File: src/rtl/output_port_arbiter.sv
// -----------------------------------------------------------------------------
// output_port_arbiter
//
// One instance sits on each router output port. The five per-input routing
// units each raise a request bit toward this port. The arbiter grants one
// request per cycle in round-robin order, captures the winning flit into a
// small FIFO buffer, and drains that buffer into the downstream input FIFO
// while the downstream FIFO is not full.
//
// Ports
//   clk       rising-edge clock
//   rst       synchronous reset, active-high
//   req       req[i] is input i's request for this output port
//   data_in   flit of input i on bits [i*WIDTH +: WIDTH]
//   grant     one-hot grant to the winning input, valid in the same cycle
//   data_out  head-of-buffer flit
//   wr_en     write strobe into the downstream FIFO
//   dst_full  downstream FIFO full
//   count     buffer occupancy, for debug
//
// Handshakes
//   Upstream: req is a level request. A flit transfers at the clock edge
//   where grant[i]=1. An input that gets no grant keeps req high and tries
//   again later without losing its place in the rotation.
//   Downstream: wr_en acts as valid and !dst_full acts as ready. wr_en is
//   already gated by dst_full, so every cycle with wr_en=1 is a completed
//   write of data_out.
// -----------------------------------------------------------------------------
module output_port_arbiter #(
  parameter int WIDTH = 12,
  parameter int NPORT = 5,
  parameter int DEPTH = 2
) (
  input  logic                       clk,
  input  logic                       rst,
  input  logic [NPORT-1:0]           req,
  input  logic [NPORT*WIDTH-1:0]     data_in,
  output logic [NPORT-1:0]           grant,
  output logic [WIDTH-1:0]           data_out,
  output logic                       wr_en,
  input  logic                       dst_full,
  output logic [$clog2(DEPTH+1)-1:0] count
);

  localparam int PW = (NPORT > 1) ? $clog2(NPORT) : 1;
  localparam int AW = $clog2(DEPTH);
  localparam int CW = $clog2(DEPTH + 1);

  // Round-robin pointer: the input that is scanned first.
  logic [PW-1:0]    ptr;
  // Buffer storage and its indices.
  logic [WIDTH-1:0] mem [DEPTH];
  logic [AW-1:0]    wr_idx;
  logic [AW-1:0]    rd_idx;
  logic [CW-1:0]    count_q;

  logic             space;
  logic             push;
  logic             pop;
  logic             found;
  logic [PW-1:0]    win_idx;
  logic [NPORT-1:0] grant_c;

  // Space is based on the registered count only. A pop in the same cycle
  // does not free a slot, which keeps dst_full off the grant path.
  assign space = (count_q < CW'(DEPTH));

  // Round-robin scan starting at ptr and wrapping modulo NPORT.
  always_comb begin : rr_scan
    int idx;
    grant_c = '0;
    win_idx = '0;
    found   = 1'b0;
    idx     = 0;
    if (space) begin
      for (int k = 0; k < NPORT; k++) begin
        idx = int'(ptr) + k;
        if (idx >= NPORT) idx = idx - NPORT;
        if (!found && req[idx]) begin
          found        = 1'b1;
          win_idx      = PW'(idx);
          grant_c[idx] = 1'b1;
        end
      end
    end
  end

  assign grant    = grant_c;
  assign push     = found;
  assign pop      = (count_q != '0) && !dst_full;
  assign wr_en    = pop;
  assign data_out = mem[rd_idx];
  assign count    = count_q;

  // Pointer, indices and occupancy.
  always_ff @(posedge clk) begin
    if (rst) begin
      ptr     <= '0;
      wr_idx  <= '0;
      rd_idx  <= '0;
      count_q <= '0;
    end else begin
      if (push) begin
        // The input after the winner gets first look next time.
        ptr    <= (win_idx == PW'(NPORT - 1)) ? '0 : win_idx + PW'(1);
        wr_idx <= (wr_idx == AW'(DEPTH - 1)) ? '0 : wr_idx + AW'(1);
      end
      if (pop) begin
        rd_idx <= (rd_idx == AW'(DEPTH - 1)) ? '0 : rd_idx + AW'(1);
      end
      case ({push, pop})
        2'b10:   count_q <= count_q + CW'(1);
        2'b01:   count_q <= count_q - CW'(1);
        default: count_q <= count_q;
      endcase
    end
  end

  // Flit storage is not reset. Its contents do not matter while the
  // matching count is zero.
  always_ff @(posedge clk) begin
    if (!rst && push) begin
      mem[wr_idx] <= data_in[int'(win_idx)*WIDTH +: WIDTH];
    end
  end

endmodule

File: config.mk
export PLATFORM = asap7
export DESIGN_NAME = output_port_arbiter
export DESIGN_NICKNAME = d
export VERILOG_FILES = /design/src/rtl/output_port_arbiter.sv
export SDC_FILE = /design/constraint.sdc
export NUM_CORES = 1
export LEC_CHECK = 0
export CORE_MARGIN = 1
export CORE_UTILIZATION = 54
export CORNER = BC
export CTS_BUF_LIST = BUFx16f_ASAP7_75t_R
export DETAILED_ROUTE_END_ITERATION = 6
export DONT_BUFFER_PORTS = 1
export PLACE_DENSITY = 0.74
export SLEW_MARGIN = 20
export SYNTH_ARGS = -nofsm -noshare
export SYNTH_HDL_FRONTEND = slang
export SYNTH_SLANG_ARGS = --single-unit
export TNS_END_PERCENT = 100
File: constraint.sdc
# times in ps, capacitances in fF
create_clock -name clk -period 374 [get_ports clk]
set_clock_uncertainty 5 [all_clocks]
set_input_delay 37.4 -clock clk [delete_from_list [all_inputs] [get_ports clk]]
set_output_delay 37.4 -clock clk [all_outputs]
set_load 5 [all_outputs]
==> results, run 1 <==
- Dividing the synthesized area by the synthesized cell count gives 0.118 um^2.
- Counting every sink on the clock net gives 32.
- STA classifies the critical path startpoint as a register.
- The clock tree from TritonCTS is built.
- The wire length of the first global-routing pass is approximately 1.5 mm.
- Synthesis produced a netlist whose cell count is a little under 400.
- The clock tree root driver cell is BUFx16f.
- The final setup slack of the worst path is 8.03 ps.
- DFFHQNx1 takes more of the synthesized area than any other cell.
- The critical path ends at grant[2].
- Pin placement for this block handled around 90 I/O pins.
- The proportion of register bits with asynchronous set or reset after synthesis is 0%.
- The clock passes through at most 2 buffers.
- The clock reaches the later pin of the worst-skew pair after between 30 and 40 ps.
- The stage delay of the slowest cell on the critical path is 39 ps.
- The min-delay analysis places its worst path in the category primary input to register.
- The tool flagged a number of max-cap violations equal to 0.
- The congestion estimate from routability-driven global placement came to about 0.55.
- The count of input and output buffers is 0.
- The worst-case setup slack after placement is approximately 4.4 ps.
- The total track usage is a little under a tenth.
- In this run the critical register-to-register path is launched from ptr[0]$_SDFFE_PP0P_.
- The area added between synthesis and finish is 5.87%.
- After synthesis, flip-flops and latches occupy around 21% of the total area.
- The die is approximately 11 um wide.
- The number of max-slew violations in the final report is 0.
- The run finished with clean final reports.
- The count of warnings emitted by yosys is 1.
- The endpoint of the lowest-slack register-to-register path is mem[1][9]$_DFFE_PP_.
- In this run the register-to-register setup slack is roughly 17 ps.
- Measured on the finished design, the core utilization comes to between 50% and 60%.
- The final count of hold timing violations is 0.
- The main flop type after synthesis is DFFHQNx1.
- Counting the buffers created by CTS gives 5.
- The headroom to the max-slew limit is between 50% and 60%.
- The count of nets after finishing is 452.
- The global-route congestion overflow total is 0.
- The final period utilization is about 98%.
- Setup repair after global routing could not meet its margin everywhere.
- At the pin with the least slew margin, the transition time is around 160 ps.
- The wire length on M3 is 417 um.
- The maximum level of the CTS H-tree is 2.
- The number of antenna diodes in the final layout is 0.
- The cell area that synthesis handed to floorplanning was around 45 um^2.
- In this run the cell area measured after placement is between 40 and 50 um^2.
- For the worst setup path, the data required time is roughly 330 ps.
- The commonest cells after synthesis are OA21x2 (63), NAND2x1 (54), AO21x1 (39).
- Summing all non-filler instances in the final layout gives an area of between 40 and 50 um^2.
- The first detailed-routing pass ran for 4 iterations.
- The critical path endpoint category is an output port.
- The M2 wire length is 365 um.
- The clock period minus worst slack is ~370 ps.
- The initial cell density of the core is between 50% and 60%.
- The placed wire-length estimate is roughly 740 um.
- The via count of the routed design is 3410.
- The number of cells on the worst reg-to-reg path is 12.
- The count of nets left with antenna violations once routing finished came out at 0.
- After detailed routing, the average wire length per cell comes to 2.15 um.
- The length of routed M4 wiring is around 130 um.
- The post-detailed-route DRC marker count is 0.
- Tracing the worst setup path back leads to its startpoint at ptr[0]$_SDFFE_PP0P_.
- The core region is between 80 and 90 um^2.
- The clock slew at the register clock pins of the worst setup and hold paths is about 8.2 ps.
- The final total negative setup slack is 0 ps.
- The DRC marker count from the first detailed-route iteration is 133.
- The arrival time reported for the critical path endpoint is 324 ps.
- The critical path start-end classification is register to output port.
- The maximum fanout count along the critical path is 23.
- The overall die area is ~120 um^2.
- The final wirelength is roughly 970 um.
- The most numerous cell in the Yosys netlist is OA21x2.
- The post-synthesis net count is 454.
- The die boundary height is approximately 11 um.
- The setup violation total in the final timing report is 0.
- Using the TritonRoute via totals, the vias-per-cell ratio works out to between 7 and 8.
- Cells with a size suffix above 1 make up about two fifths of the layout.
- Yosys attributes the largest share of cell area to DFFHQNx1 (21%), OA21x2 (14%), NAND2x1 (10%).
- Traced cell by cell, the critical path runs through BUFx4f > XNOR2x1 > AND2x2 > AO221x2 > AO21x2 > OR5x1 > OA22x2 > AO21x2 > INVx1 > AND2x2.
- For this run, the top clock speed supported by timing is roughly 2.7 GHz.
- The number of global-route vias before repair came to 3154.
- The number of distinct standard cells referenced by the synthesized netlist is 44.
- Counting flops and latches in the post-synthesis netlist gives 32.
- The share of the synthesized area in the top cell type is 20.5%.
- Among all stages on the critical path, the largest delay is contributed by OR5x1.
- Entering global routing, the biggest net connects 29 pins.
- Fill cells in the final layout number ~430.
- The number of rows in the core area is 33.
==> sequential cells by signal (all words and copies together) (netlist names), named ones only <==
register and count:
ptr 3, rd_idx 1, mem 24, count 2, wr_idx 1
==> cell type report <==
type | count | area (um^2) | area share [%]
Inverter | 37 | 1.71 | 3.54
Timing Repair Buffer | 20 | 2.14 | 4.45
Tap cell | 66 | 1.92 | 4.00
Multi-Input combinational cell | 288 | 31.0 | 64.4
Sequential cell | 32 | 9.33 | 19.4
Clock inverter | 2 | 0.131 | 0.273
Clock buffer | 6 | 1.92 | 4.00
==> worst min-delay path by stage <==
stage | end | startpoint | slack, ps | cells after the start
floorplan | count[0]$_SDFFE_PP0P_ | rst | 29 | 1
global placement | count[1]$_SDFFE_PP0P_ | rst | 30 | 1
detailed placement | count[1]$_SDFFE_PP0P_ | rst | 30 | 1
CTS | count[1]$_SDFFE_PP0P_ | rst | 12 | 2
global route | count[1]$_SDFFE_PP0P_ | rst | 11 | 2
finish | count[1]$_SDFFE_PP0P_ | rst | 13 | 2
==> cells in the final DEF (no fill, tap or decap), types with 4 or more instances in the layout <==
cell type,instances
AOI211x1,24
NAND2x1,54
OA211x2,6
NOR2x1,7
OA22x2,15
OR3x1,9
OR4x1,4
INVx1,34
XNOR2x2,4
OA21x2,63
AND3x1,10
AO21x1,38
AOI21x1,5
DFFHQNx1,32
BUFx3,11
AND2x2,16
BUFx6f,6
BUFx16f,6
==> routing by layer <==
layer / GRT usage, % / part of all wire, % / vias up
M7: 0 / 0 / -
M1: - / - / 1357
M5: 3.20 / 6.1 / 0
M3: 17.0 / 43 / 240
M2: 21.0 / 38 / 1759
M6: 0 / 0 / 0
M4: 4.84 / 13 / 54
==> through the flow <==
step | std cells | hold WS (ps)
final | 451 | 12.6
after global routing | 451 | 11.4
after floorplan | 386 | 28.7
after CTS | 447 | 11.7
after global placement | 436 | 29.6
after detailed placement | 436 | 29.8
==> worst max-delay path, delay by kind of cell, from the launching register on <==
family	cells	cell delay [ps]
and+or+nand+nor	3	79
xor gates and xnor gates	1	25
DFF	1	39
AOI/OAI and AO/OA	4	101
buffers and inverters	2	38
==> timing repair <==
item                       CTS  global route
resized for setup            2             1
setup endpoints to repair    3             2
gates cloned                 1             0
hold buffers                 1             0
pin swaps                    1             1
hold endpoints to repair     2             0
setup buffers                1             4
==> kinds of logic after synthesis <==
family                    count (synthesis)  share of synthesized area (%)
AOI/OAI and AO/OA                       167                           42.7
xor gates and xnor gates                  5                           1.80
buffers and inverters                    67                           11.6
and+or+nand+nor                         115                           23.4
DFF                                      32                           20.5
Power of run 1 is not shown: default switching activity piles up to over one toggle a cycle in this logic, so the estimate is an artifact.
==> run 2: changes to the inputs <==
--- a/config.mk
+++ b/config.mk
@@ -5,6 +5,7 @@
 export SDC_FILE = /design/constraint.sdc
 export NUM_CORES = 1
 export LEC_CHECK = 0
+export ABC_AREA = 1
 export CORE_MARGIN = 1
 export CORE_UTILIZATION = 54
 export CORNER = BC
==> run 2 against run 1 <==
Net effect: maximum frequency shrank 0.52%; routed wire length shrank 1.5%; register-to-register slack lost 3 ps; non-clock buffer count grew 12; setup slack lost 1.9 ps; cell area grew 7.1%; synthesized cell count grew 8.3%; synthesized area grew 2.3%; global-route usage shrank 0.13 points; via count shrank 1.5%; critical path depth grew 3; hold slack lost 1.6 ps; critical path type unchanged; critical endpoint is now grant[1]; largest cell class unchanged.
==> results, run 2 <==
- The overall die area is 127 um^2 (+1.9%).
- The number of nets with antenna violations after routing is 0 (unchanged).
- The global-route track usage on M3 was 17.4% (+0.39 points).
- The placeable core area came to 84.8 um^2 (+4.2%).
- The number of max-slew violations in the final report is 0 (unchanged).
- The most common library cell in the layout ignoring fill and taps is NOR2x1.
- The total placed instance area came to 47.6 um^2 (+5.0%).
- The share of the yosys chip area belonging to registers came to 20.1% (-0.46 points).
- The number of buffers between clock root and the deepest sink is 2 (unchanged).
- The routing usage on M4 came to 3.58% (-1.3 points).
- Relative to the synthesized area, the layout overhead comes to 10.9%.
- The count of nets after finishing was 498 (+10%).
- The netlist area before placement is 46.5 um^2 (+2.3%).
- The clock period minus worst slack is 368 ps (+1.92 ps).
- The post-detailed-route DRC marker count is 0 (unchanged).
- The number of flip-flops in the largest register is 24 (unchanged).
- The maximum fanout count along the critical path was 5 (-78%).
- The clock tree from TritonCTS is built.
- The final setup slack of the worst path came to 6.11 ps (-1.92 ps).
- The most area-hungry cell type in the Yosys netlist is DFFHQNx1.
- The sequential cell area was 9.36 um^2 (+0.31%).
- The slew at the pin closest to its max-slew limit is 151 ps (-5.73 ps).
- The final period utilization is 98.4% (+0.51 points).
- The count of input and output buffers was 0 (unchanged).
- The number of distinct standard cells referenced by the synthesized netlist is 29 (-34%).
- The placed wire-length estimate is 772 um (+4.7%).
- The share of the synthesized area in the top cell type is 20.1% (-0.46 points).
- The area of combinational cells with multiple inputs came to 32.9 um^2 (+6.1%).
- The clock slew at the register clock pins of the worst setup and hold paths was 7 ps (about the same).
- The antenna cell count is 0 (unchanged).
- The DRC marker count from the first detailed-route iteration came to 39 (-71%).
- The number of iterations in the first detailed-routing pass is 3 (-1).
- The latest clock arrival within the worst-skew pair is 31 ps (about the same).
- The critical path data required time is 332 ps (about the same).
- Ranked by total cell area, the synthesized netlist is headed by DFFHQNx1 (20%), AOI21x1 (13%), NOR2x1 (12%).
- Setup repair after global routing could not meet its margin everywhere.
- The wire length of the first global-routing pass is 1.48 mm (-1.6%).
- The critical path is of the register to output port type.
- The layer flagged by global routing as most heavily used is M2.
- The top-level I/O count came to 88 (unchanged).
- The setup violation total in the final timing report was 0 (unchanged).
- By instance count, the leading cell after synthesis is NOR2x1.
- The number of filler cells placed in the layout is 487 (+14%).
- The die boundary height is 11.3 um (+0.93%).
- The worst hold-check slack was 11.0 ps (-1.59 ps).
- The register bank with the most flops is mem.
- The count of warnings emitted by yosys is 1 (unchanged).
- The type of the tightest min-delay check is primary input to register.
- The final count of hold timing violations is 0 (unchanged).
- The critical path endpoint category is an output port.
- The total track usage is 9.25% (-0.13 points).
- The routed wirelength normalized by instance count is 1.92 um (-11%).
- The proportion of register bits with asynchronous set or reset after synthesis is 0% (unchanged).
- The commonest cells after synthesis are NOR2x1 (65), NAND2x1 (56), AOI21x1 (53).
- The M2 routing resource usage after global routing was 20.5% (-0.53 points).
- The number of rows in the core area was 34 (+3.0%).
- The arrival time reported for the critical path endpoint is 325 ps (+2 ps).
- The total of flip-flops plus latches after synthesis is 32 (unchanged).
- The worst-case setup slack after placement is 9.15 ps (+4.72 ps).
- The global-route congestion overflow total is 0 (unchanged).
- The initial cell density of the core is 54.9% (-1.1 points).
- The run finished with clean final reports.
- STA classifies the critical path startpoint as a register.
- The largest net degree at the start of global routing is 25 (-14%).
- In this run the clock root is driven by a BUFx16f.
- The total number of clock tree sinks is 32 (unchanged).
- The final wirelength was 954 um (-1.5%).
- The share of final-layout standard cells stronger than drive strength 1 is 22.1% (-18 points).
- The synthesized area per cell is 0.111 um^2 (-5.6%).
- The weighted congestion reported at the end of routability-driven placement is 0.541 (-2.0%).
- The post-synthesis net count is 486 (+7.0%).
- The detail-routed via count per cell is 6.74 (-11%).
- The design area is 51.6 um^2 (+7.1%).
- The number of standard cells after synthesis is 418 (+8.3%).
- The core occupancy in the finished layout is 60.9% (+1.6 points).
- Among all flip-flop cells after synthesis, the most frequent one is DFFHQNx1.
- The number of global-route vias before repair came to 3190 (+1.1%).
- The number of buffers added by the clock tree synthesis step is 5 (unchanged).
- The headroom to the max-slew limit was 52.9% (+1.8 points).
- The max-cap check violation count was 0 (unchanged).
- The top achievable clock speed came to 2.72 GHz (-0.52%).
- The top cell types in the final layout, fill and taps aside, are NOR2x1 (62), NAND2x1 (56), AOI21x1 (53).
- The horizontal die dimension is 11.3 um (+0.93%).
- The maximum level of the CTS H-tree was 2 (unchanged).
- The via count of the routed design is 3359 (-1.5%).
-- run 2: changes by cell type in the layout (fill, tap and decap cells not counted), sizes merged, moves of 5 or more --
cell    delta
AO21      -33
AOI21     +48
AOI211    -23
BUF       +11
INV       +17
NAND2      +5
NAND3     +23
NOR2      +57
OA21      -48
OA211      -5
OA22      -15
OAI21     +34
OR3       -11
-- run 2: critical path, cell delays in order, from the launching register on --
cell and delay, ps:
DFFHQNx1 47, BUFx3 23, XNOR2x2 31, AOI21x1 18
NAND2x1 11, NAND3x1 16, AOI21x1 23, NAND3x2 24
NOR2x1 15, NAND2x1 19, AOI21x1 19, BUFx6f 19
NAND2x1 10, INVx2 13
-- run 2: logic make-up after synthesis --
group           synth area share (%)
compound gates                  28.6
flops                           20.1
buf+inv                         9.94
simple gates                    39.0
xor+xnor                        2.07
fa+ha+maj                      0.282
-- run 2: stage by stage --
step                      setup TNS (ps)  std cells
after detailed placement               0        472
after global routing               -4.00        498
final                                  0        498
after global placement                 0        472
after CTS                          -22.2        486
after floorplan                        0        418
-- run 2: cell type report --
class | count | area share, %
Clock buffer | 5 | 3.11
Clock inverter | 2 | 0.198
Inverter | 54 | 4.92
Multi-Input combinational cell | 305 | 63.7
Sequential cell | 32 | 18.1
Tap cell | 68 | 3.84
Timing Repair Buffer | 32 | 6.08
-- run 2: timing repair --
action,CTS,global route
pin swaps,2,5
setup buffers,6,12
resized for setup,7,12
hold endpoints to repair,3,0
setup endpoints to repair,4,3
hold buffers,1,0
-- run 2: per-layer routing --
| metal | wire length, um | part of all wire (%) |
|---|---|---|
| M3 | 431 | 45 |
| M5 | 69 | 7.2 |
| M2 | 343 | 36 |
| M4 | 110 | 12 |
| M6 | 0 | 0 |
| M7 | 0 | 0 |
-- run 2: path summary, 6_finish.rpt --
check	startpoint	to	slack (ps)	depth (start not counted)
max	ptr[0]$_SDFFE_PP0P_	grant[1]	6	13
min	rst	wr_idx$_SDFFE_PP0P_	11	2
max reg2reg	ptr[0]$_SDFFE_PP0P_	mem[1][0]$_DFFE_PP_	14	16
min reg2reg	mem[1][4]$_DFFE_PP_	mem[1][4]$_DFFE_PP_	40	3
Power of run 2 is left out for the same reason.
==> run 3: changes to the inputs <==
--- a/config.mk
+++ b/config.mk
@@ -6,13 +6,15 @@
 export NUM_CORES = 1
 export LEC_CHECK = 0
 export ABC_AREA = 1
+export CELL_PAD_IN_SITES_DETAIL_PLACEMENT = 1
+export CELL_PAD_IN_SITES_GLOBAL_PLACEMENT = 2
 export CORE_MARGIN = 1
-export CORE_UTILIZATION = 54
+export CORE_UTILIZATION = 39
 export CORNER = BC
 export CTS_BUF_LIST = BUFx16f_ASAP7_75t_R
 export DETAILED_ROUTE_END_ITERATION = 6
 export DONT_BUFFER_PORTS = 1
-export PLACE_DENSITY = 0.74
+export PLACE_DENSITY = 0.85
 export SLEW_MARGIN = 20
 export SYNTH_ARGS = -nofsm -noshare
 export SYNTH_HDL_FRONTEND = slang
==> run 3 against run 2 <==
Net effect: count of clock-buffer cells in the layout increased by 1; die area increased by 31%; largest cell class unchanged; non-clock buffer count increased by 11; global-route usage decreased by 1.1 points; register-to-register slack got worse by 8 ps; critical path type is now register to register; setup slack got worse by 0.40 ps; final cell count increased by 5.0%; flip-flop and latch count unchanged.
==> results, run 3 (synthesized netlist as in run 2, its figures left out) <==
- The antenna cell count came to 0 (unchanged).
- The worst-case setup slack after placement is 4.79 ps (-4.36 ps).
- The worst setup path is of the register to register kind.
- The die boundary height is 12.9 um (+15%).
- The maximum fanout count along the critical path is 13 (+8).
- The stage delay of the slowest cell on the critical path is 54 ps (+7 ps).
- The placed wire-length estimate is 896 um (+16%).
- The area growth from synthesis to layout is 15.2%.
- The arrival time reported for the critical path endpoint came to 383 ps (+57 ps).
- The critical path goes through XOR2x2 > NAND3x1 > AOI21x1 > OAI21x1 > NAND2x2 > NOR2x2 > NAND3x2 > NOR2x1 > NAND2x1 > BUFx3 > NAND2x1 > NOR2x2 > BUFx4f > AOI21x1 > NAND2x1 > OAI21x1 > AOI21x1.
- The DRC marker count from the first detailed-route iteration was 53 (+36%).
- The maximum level of the CTS H-tree is 2 (unchanged).
- The top-level I/O count came to 88 (unchanged).
- The count of input and output buffers is 0 (unchanged).
- The weighted congestion reported at the end of routability-driven placement is 0.539 (-0.41%).
- The global-route congestion overflow total came to 0 (unchanged).
- The number of iterations in the first detailed-routing pass was 3 (unchanged).
- Among all stages on the critical path, the largest delay is contributed by DFFHQNx2.
- The library cell used most frequently in the layout, excluding fill and tap cells, is NOR2x1.
- The number of max-slew violations in the final report was 0 (unchanged).
- The max-cap check violation count is 0 (unchanged).
- STA classifies the critical path endpoint as a register.
- The via count of the routed design is 3526 (+5.0%).
- The critical path data required time is 388 ps (+57 ps).
- The final wirelength is 1.17 mm (+23%).
- The wire length of the first global-routing pass is 1.71 mm (+15%).
- The placeable core area is 117 um^2 (+38%).
- The register bank with the most flops is mem.
- The count of nets after finishing is 510 (+2.4%).
- The headroom to the max-slew limit is 50.1% (-2.8 points).
- The M2 routing resource usage after global routing is 19.2% (-1.3 points).
- The largest net degree at the start of global routing came to 26 (+4.0%).
- The number of rows in the core area is 40 (+18%).
- The horizontal die dimension is 12.9 um (+15%).
- The number of buffers between clock root and the deepest sink was 2 (unchanged).
- The total track usage is 8.16% (-1.1 points).
- The total number of clock tree sinks is 32 (unchanged).
- The clock tree from TritonCTS is built.
- The top achievable clock speed is 2.72 GHz (-0.11%).
- The number of nets with antenna violations after routing came to 0 (unchanged).
- The routed wirelength normalized by instance count is 2.24 um (+17%).
- The flow ran to the end, and the final reports show no timing, DRC or antenna violations.
- The slew at the pin closest to its max-slew limit is 160 ps (+9.01 ps).
- The clock slew at the register clock pins of the worst setup and hold paths is 9 ps (+2 ps).
- The tree is rooted in a BUFx16f.
- The clock period minus worst slack is 368 ps (+0.403 ps).
- The number of global-route vias before repair came to 3303 (+3.5%).
- The final setup slack of the worst path came to 5.71 ps (-0.403 ps).
- The post-placement cell count is 482 (+2.1%).
- The overall die area came to 167 um^2 (+31%).
- The global-route track usage on M3 is 15.0% (-2.4 points).
- In the layout the commonest cells are NOR2x1 (60), NAND2x1 (56), AOI21x1 (53).
- Grouping stages by cell kind, the critical path spends the most delay in simple AND/OR/NAND/NOR gates.
- The final non-filler cell total was 523 (+5.0%).
- The final period utilization is 98.5% (+0.11 points).
- The number of flip-flops in the largest register came to 24 (unchanged).
- The latest clock arrival within the worst-skew pair is 32 ps (about the same).
- The number of buffers added by the clock tree synthesis step is 5 (unchanged).
- The setup violation total in the final timing report was 0 (unchanged).
- The detail-routed via count per cell is 6.74 (about the same).
- The final count of hold timing violations was 0 (unchanged).
- The tightest min-delay check is of the primary input to register type.
- The share of final-layout standard cells stronger than drive strength 1 is 24.4% (+2.3 points).
- The initial cell density of the core is 39.7% (-15 points).
- The number of buffers and inverters on the critical path is 2 (-1).
- The worst setup path is launched from a register.
- The post-detailed-route DRC marker count is 0 (unchanged).
- The routing usage on M4 is 3.27% (-0.31 points).
- The global-route layer with the greatest usage is M2.
run 3: per-stage QoR:
step | util [%] | TNS [ps] | cell area [um^2] | hold WS, ps
6_report | 45.7 | 0 | 53.6 | 10.5
5_1_grt | 45.7 | -37.8 | 53.6 | 10.2
4_1_cts | 43.0 | -26.3 | 50.5 | 10.1
3_5_place_dp | 40.7 | 0 | 47.7 | 29.7
3_3_place_gp | 40.7 | 0 | 47.7 | 29.8
2_1_floorplan | - | 0 | 46.5 | 28.8
run 3: timing repair:
| item | CTS | global route |
|---|---|---|
| pin swaps | 3 | 11 |
| setup endpoints to repair | 3 | 14 |
| gates resized for setup | 8 | 17 |
| hold buffers | 1 | 0 |
| cloned | 0 | 1 |
| hold endpoints to repair | 3 | 0 |
| setup buffers | 4 | 27 |
run 3: metal layers:
layer | vias up | wire length [um]
M4 | 60 | 130
M2 | 1870 | 450
M5 | 0 | 59
M6 | 0 | 0
M1 | 1390 | -
M7 | - | 0
M3 | 206 | 530
run 3: layout make-up:
cell class | count | area, um^2
fillers | 793 | 63.6
multi-input cells | 306 | 33.2
flip-flops and latches | 32 | 9.36
repair buffers | 43 | 4.18
inverters | 54 | 2.52
well taps | 80 | 2.33
clock buffers | 6 | 1.92
clock inverters | 2 | 0.102
run 3: worst paths after layout:
check,cells past startpoint,slack [ps],end,start
setup / recovery,17,6,mem[1][3]$_DFFE_PP_,ptr[0]$_SDFFE_PP0P_
setup reg to reg,17,6,mem[1][3]$_DFFE_PP_,ptr[0]$_SDFFE_PP0P_
hold / removal,2,10,wr_idx$_SDFFE_PP0P_,rst
hold reg to reg,3,40,mem[1][1]$_DFFE_PP_,mem[1][1]$_DFFE_PP_
Power of run 3 is left out for the same reason.
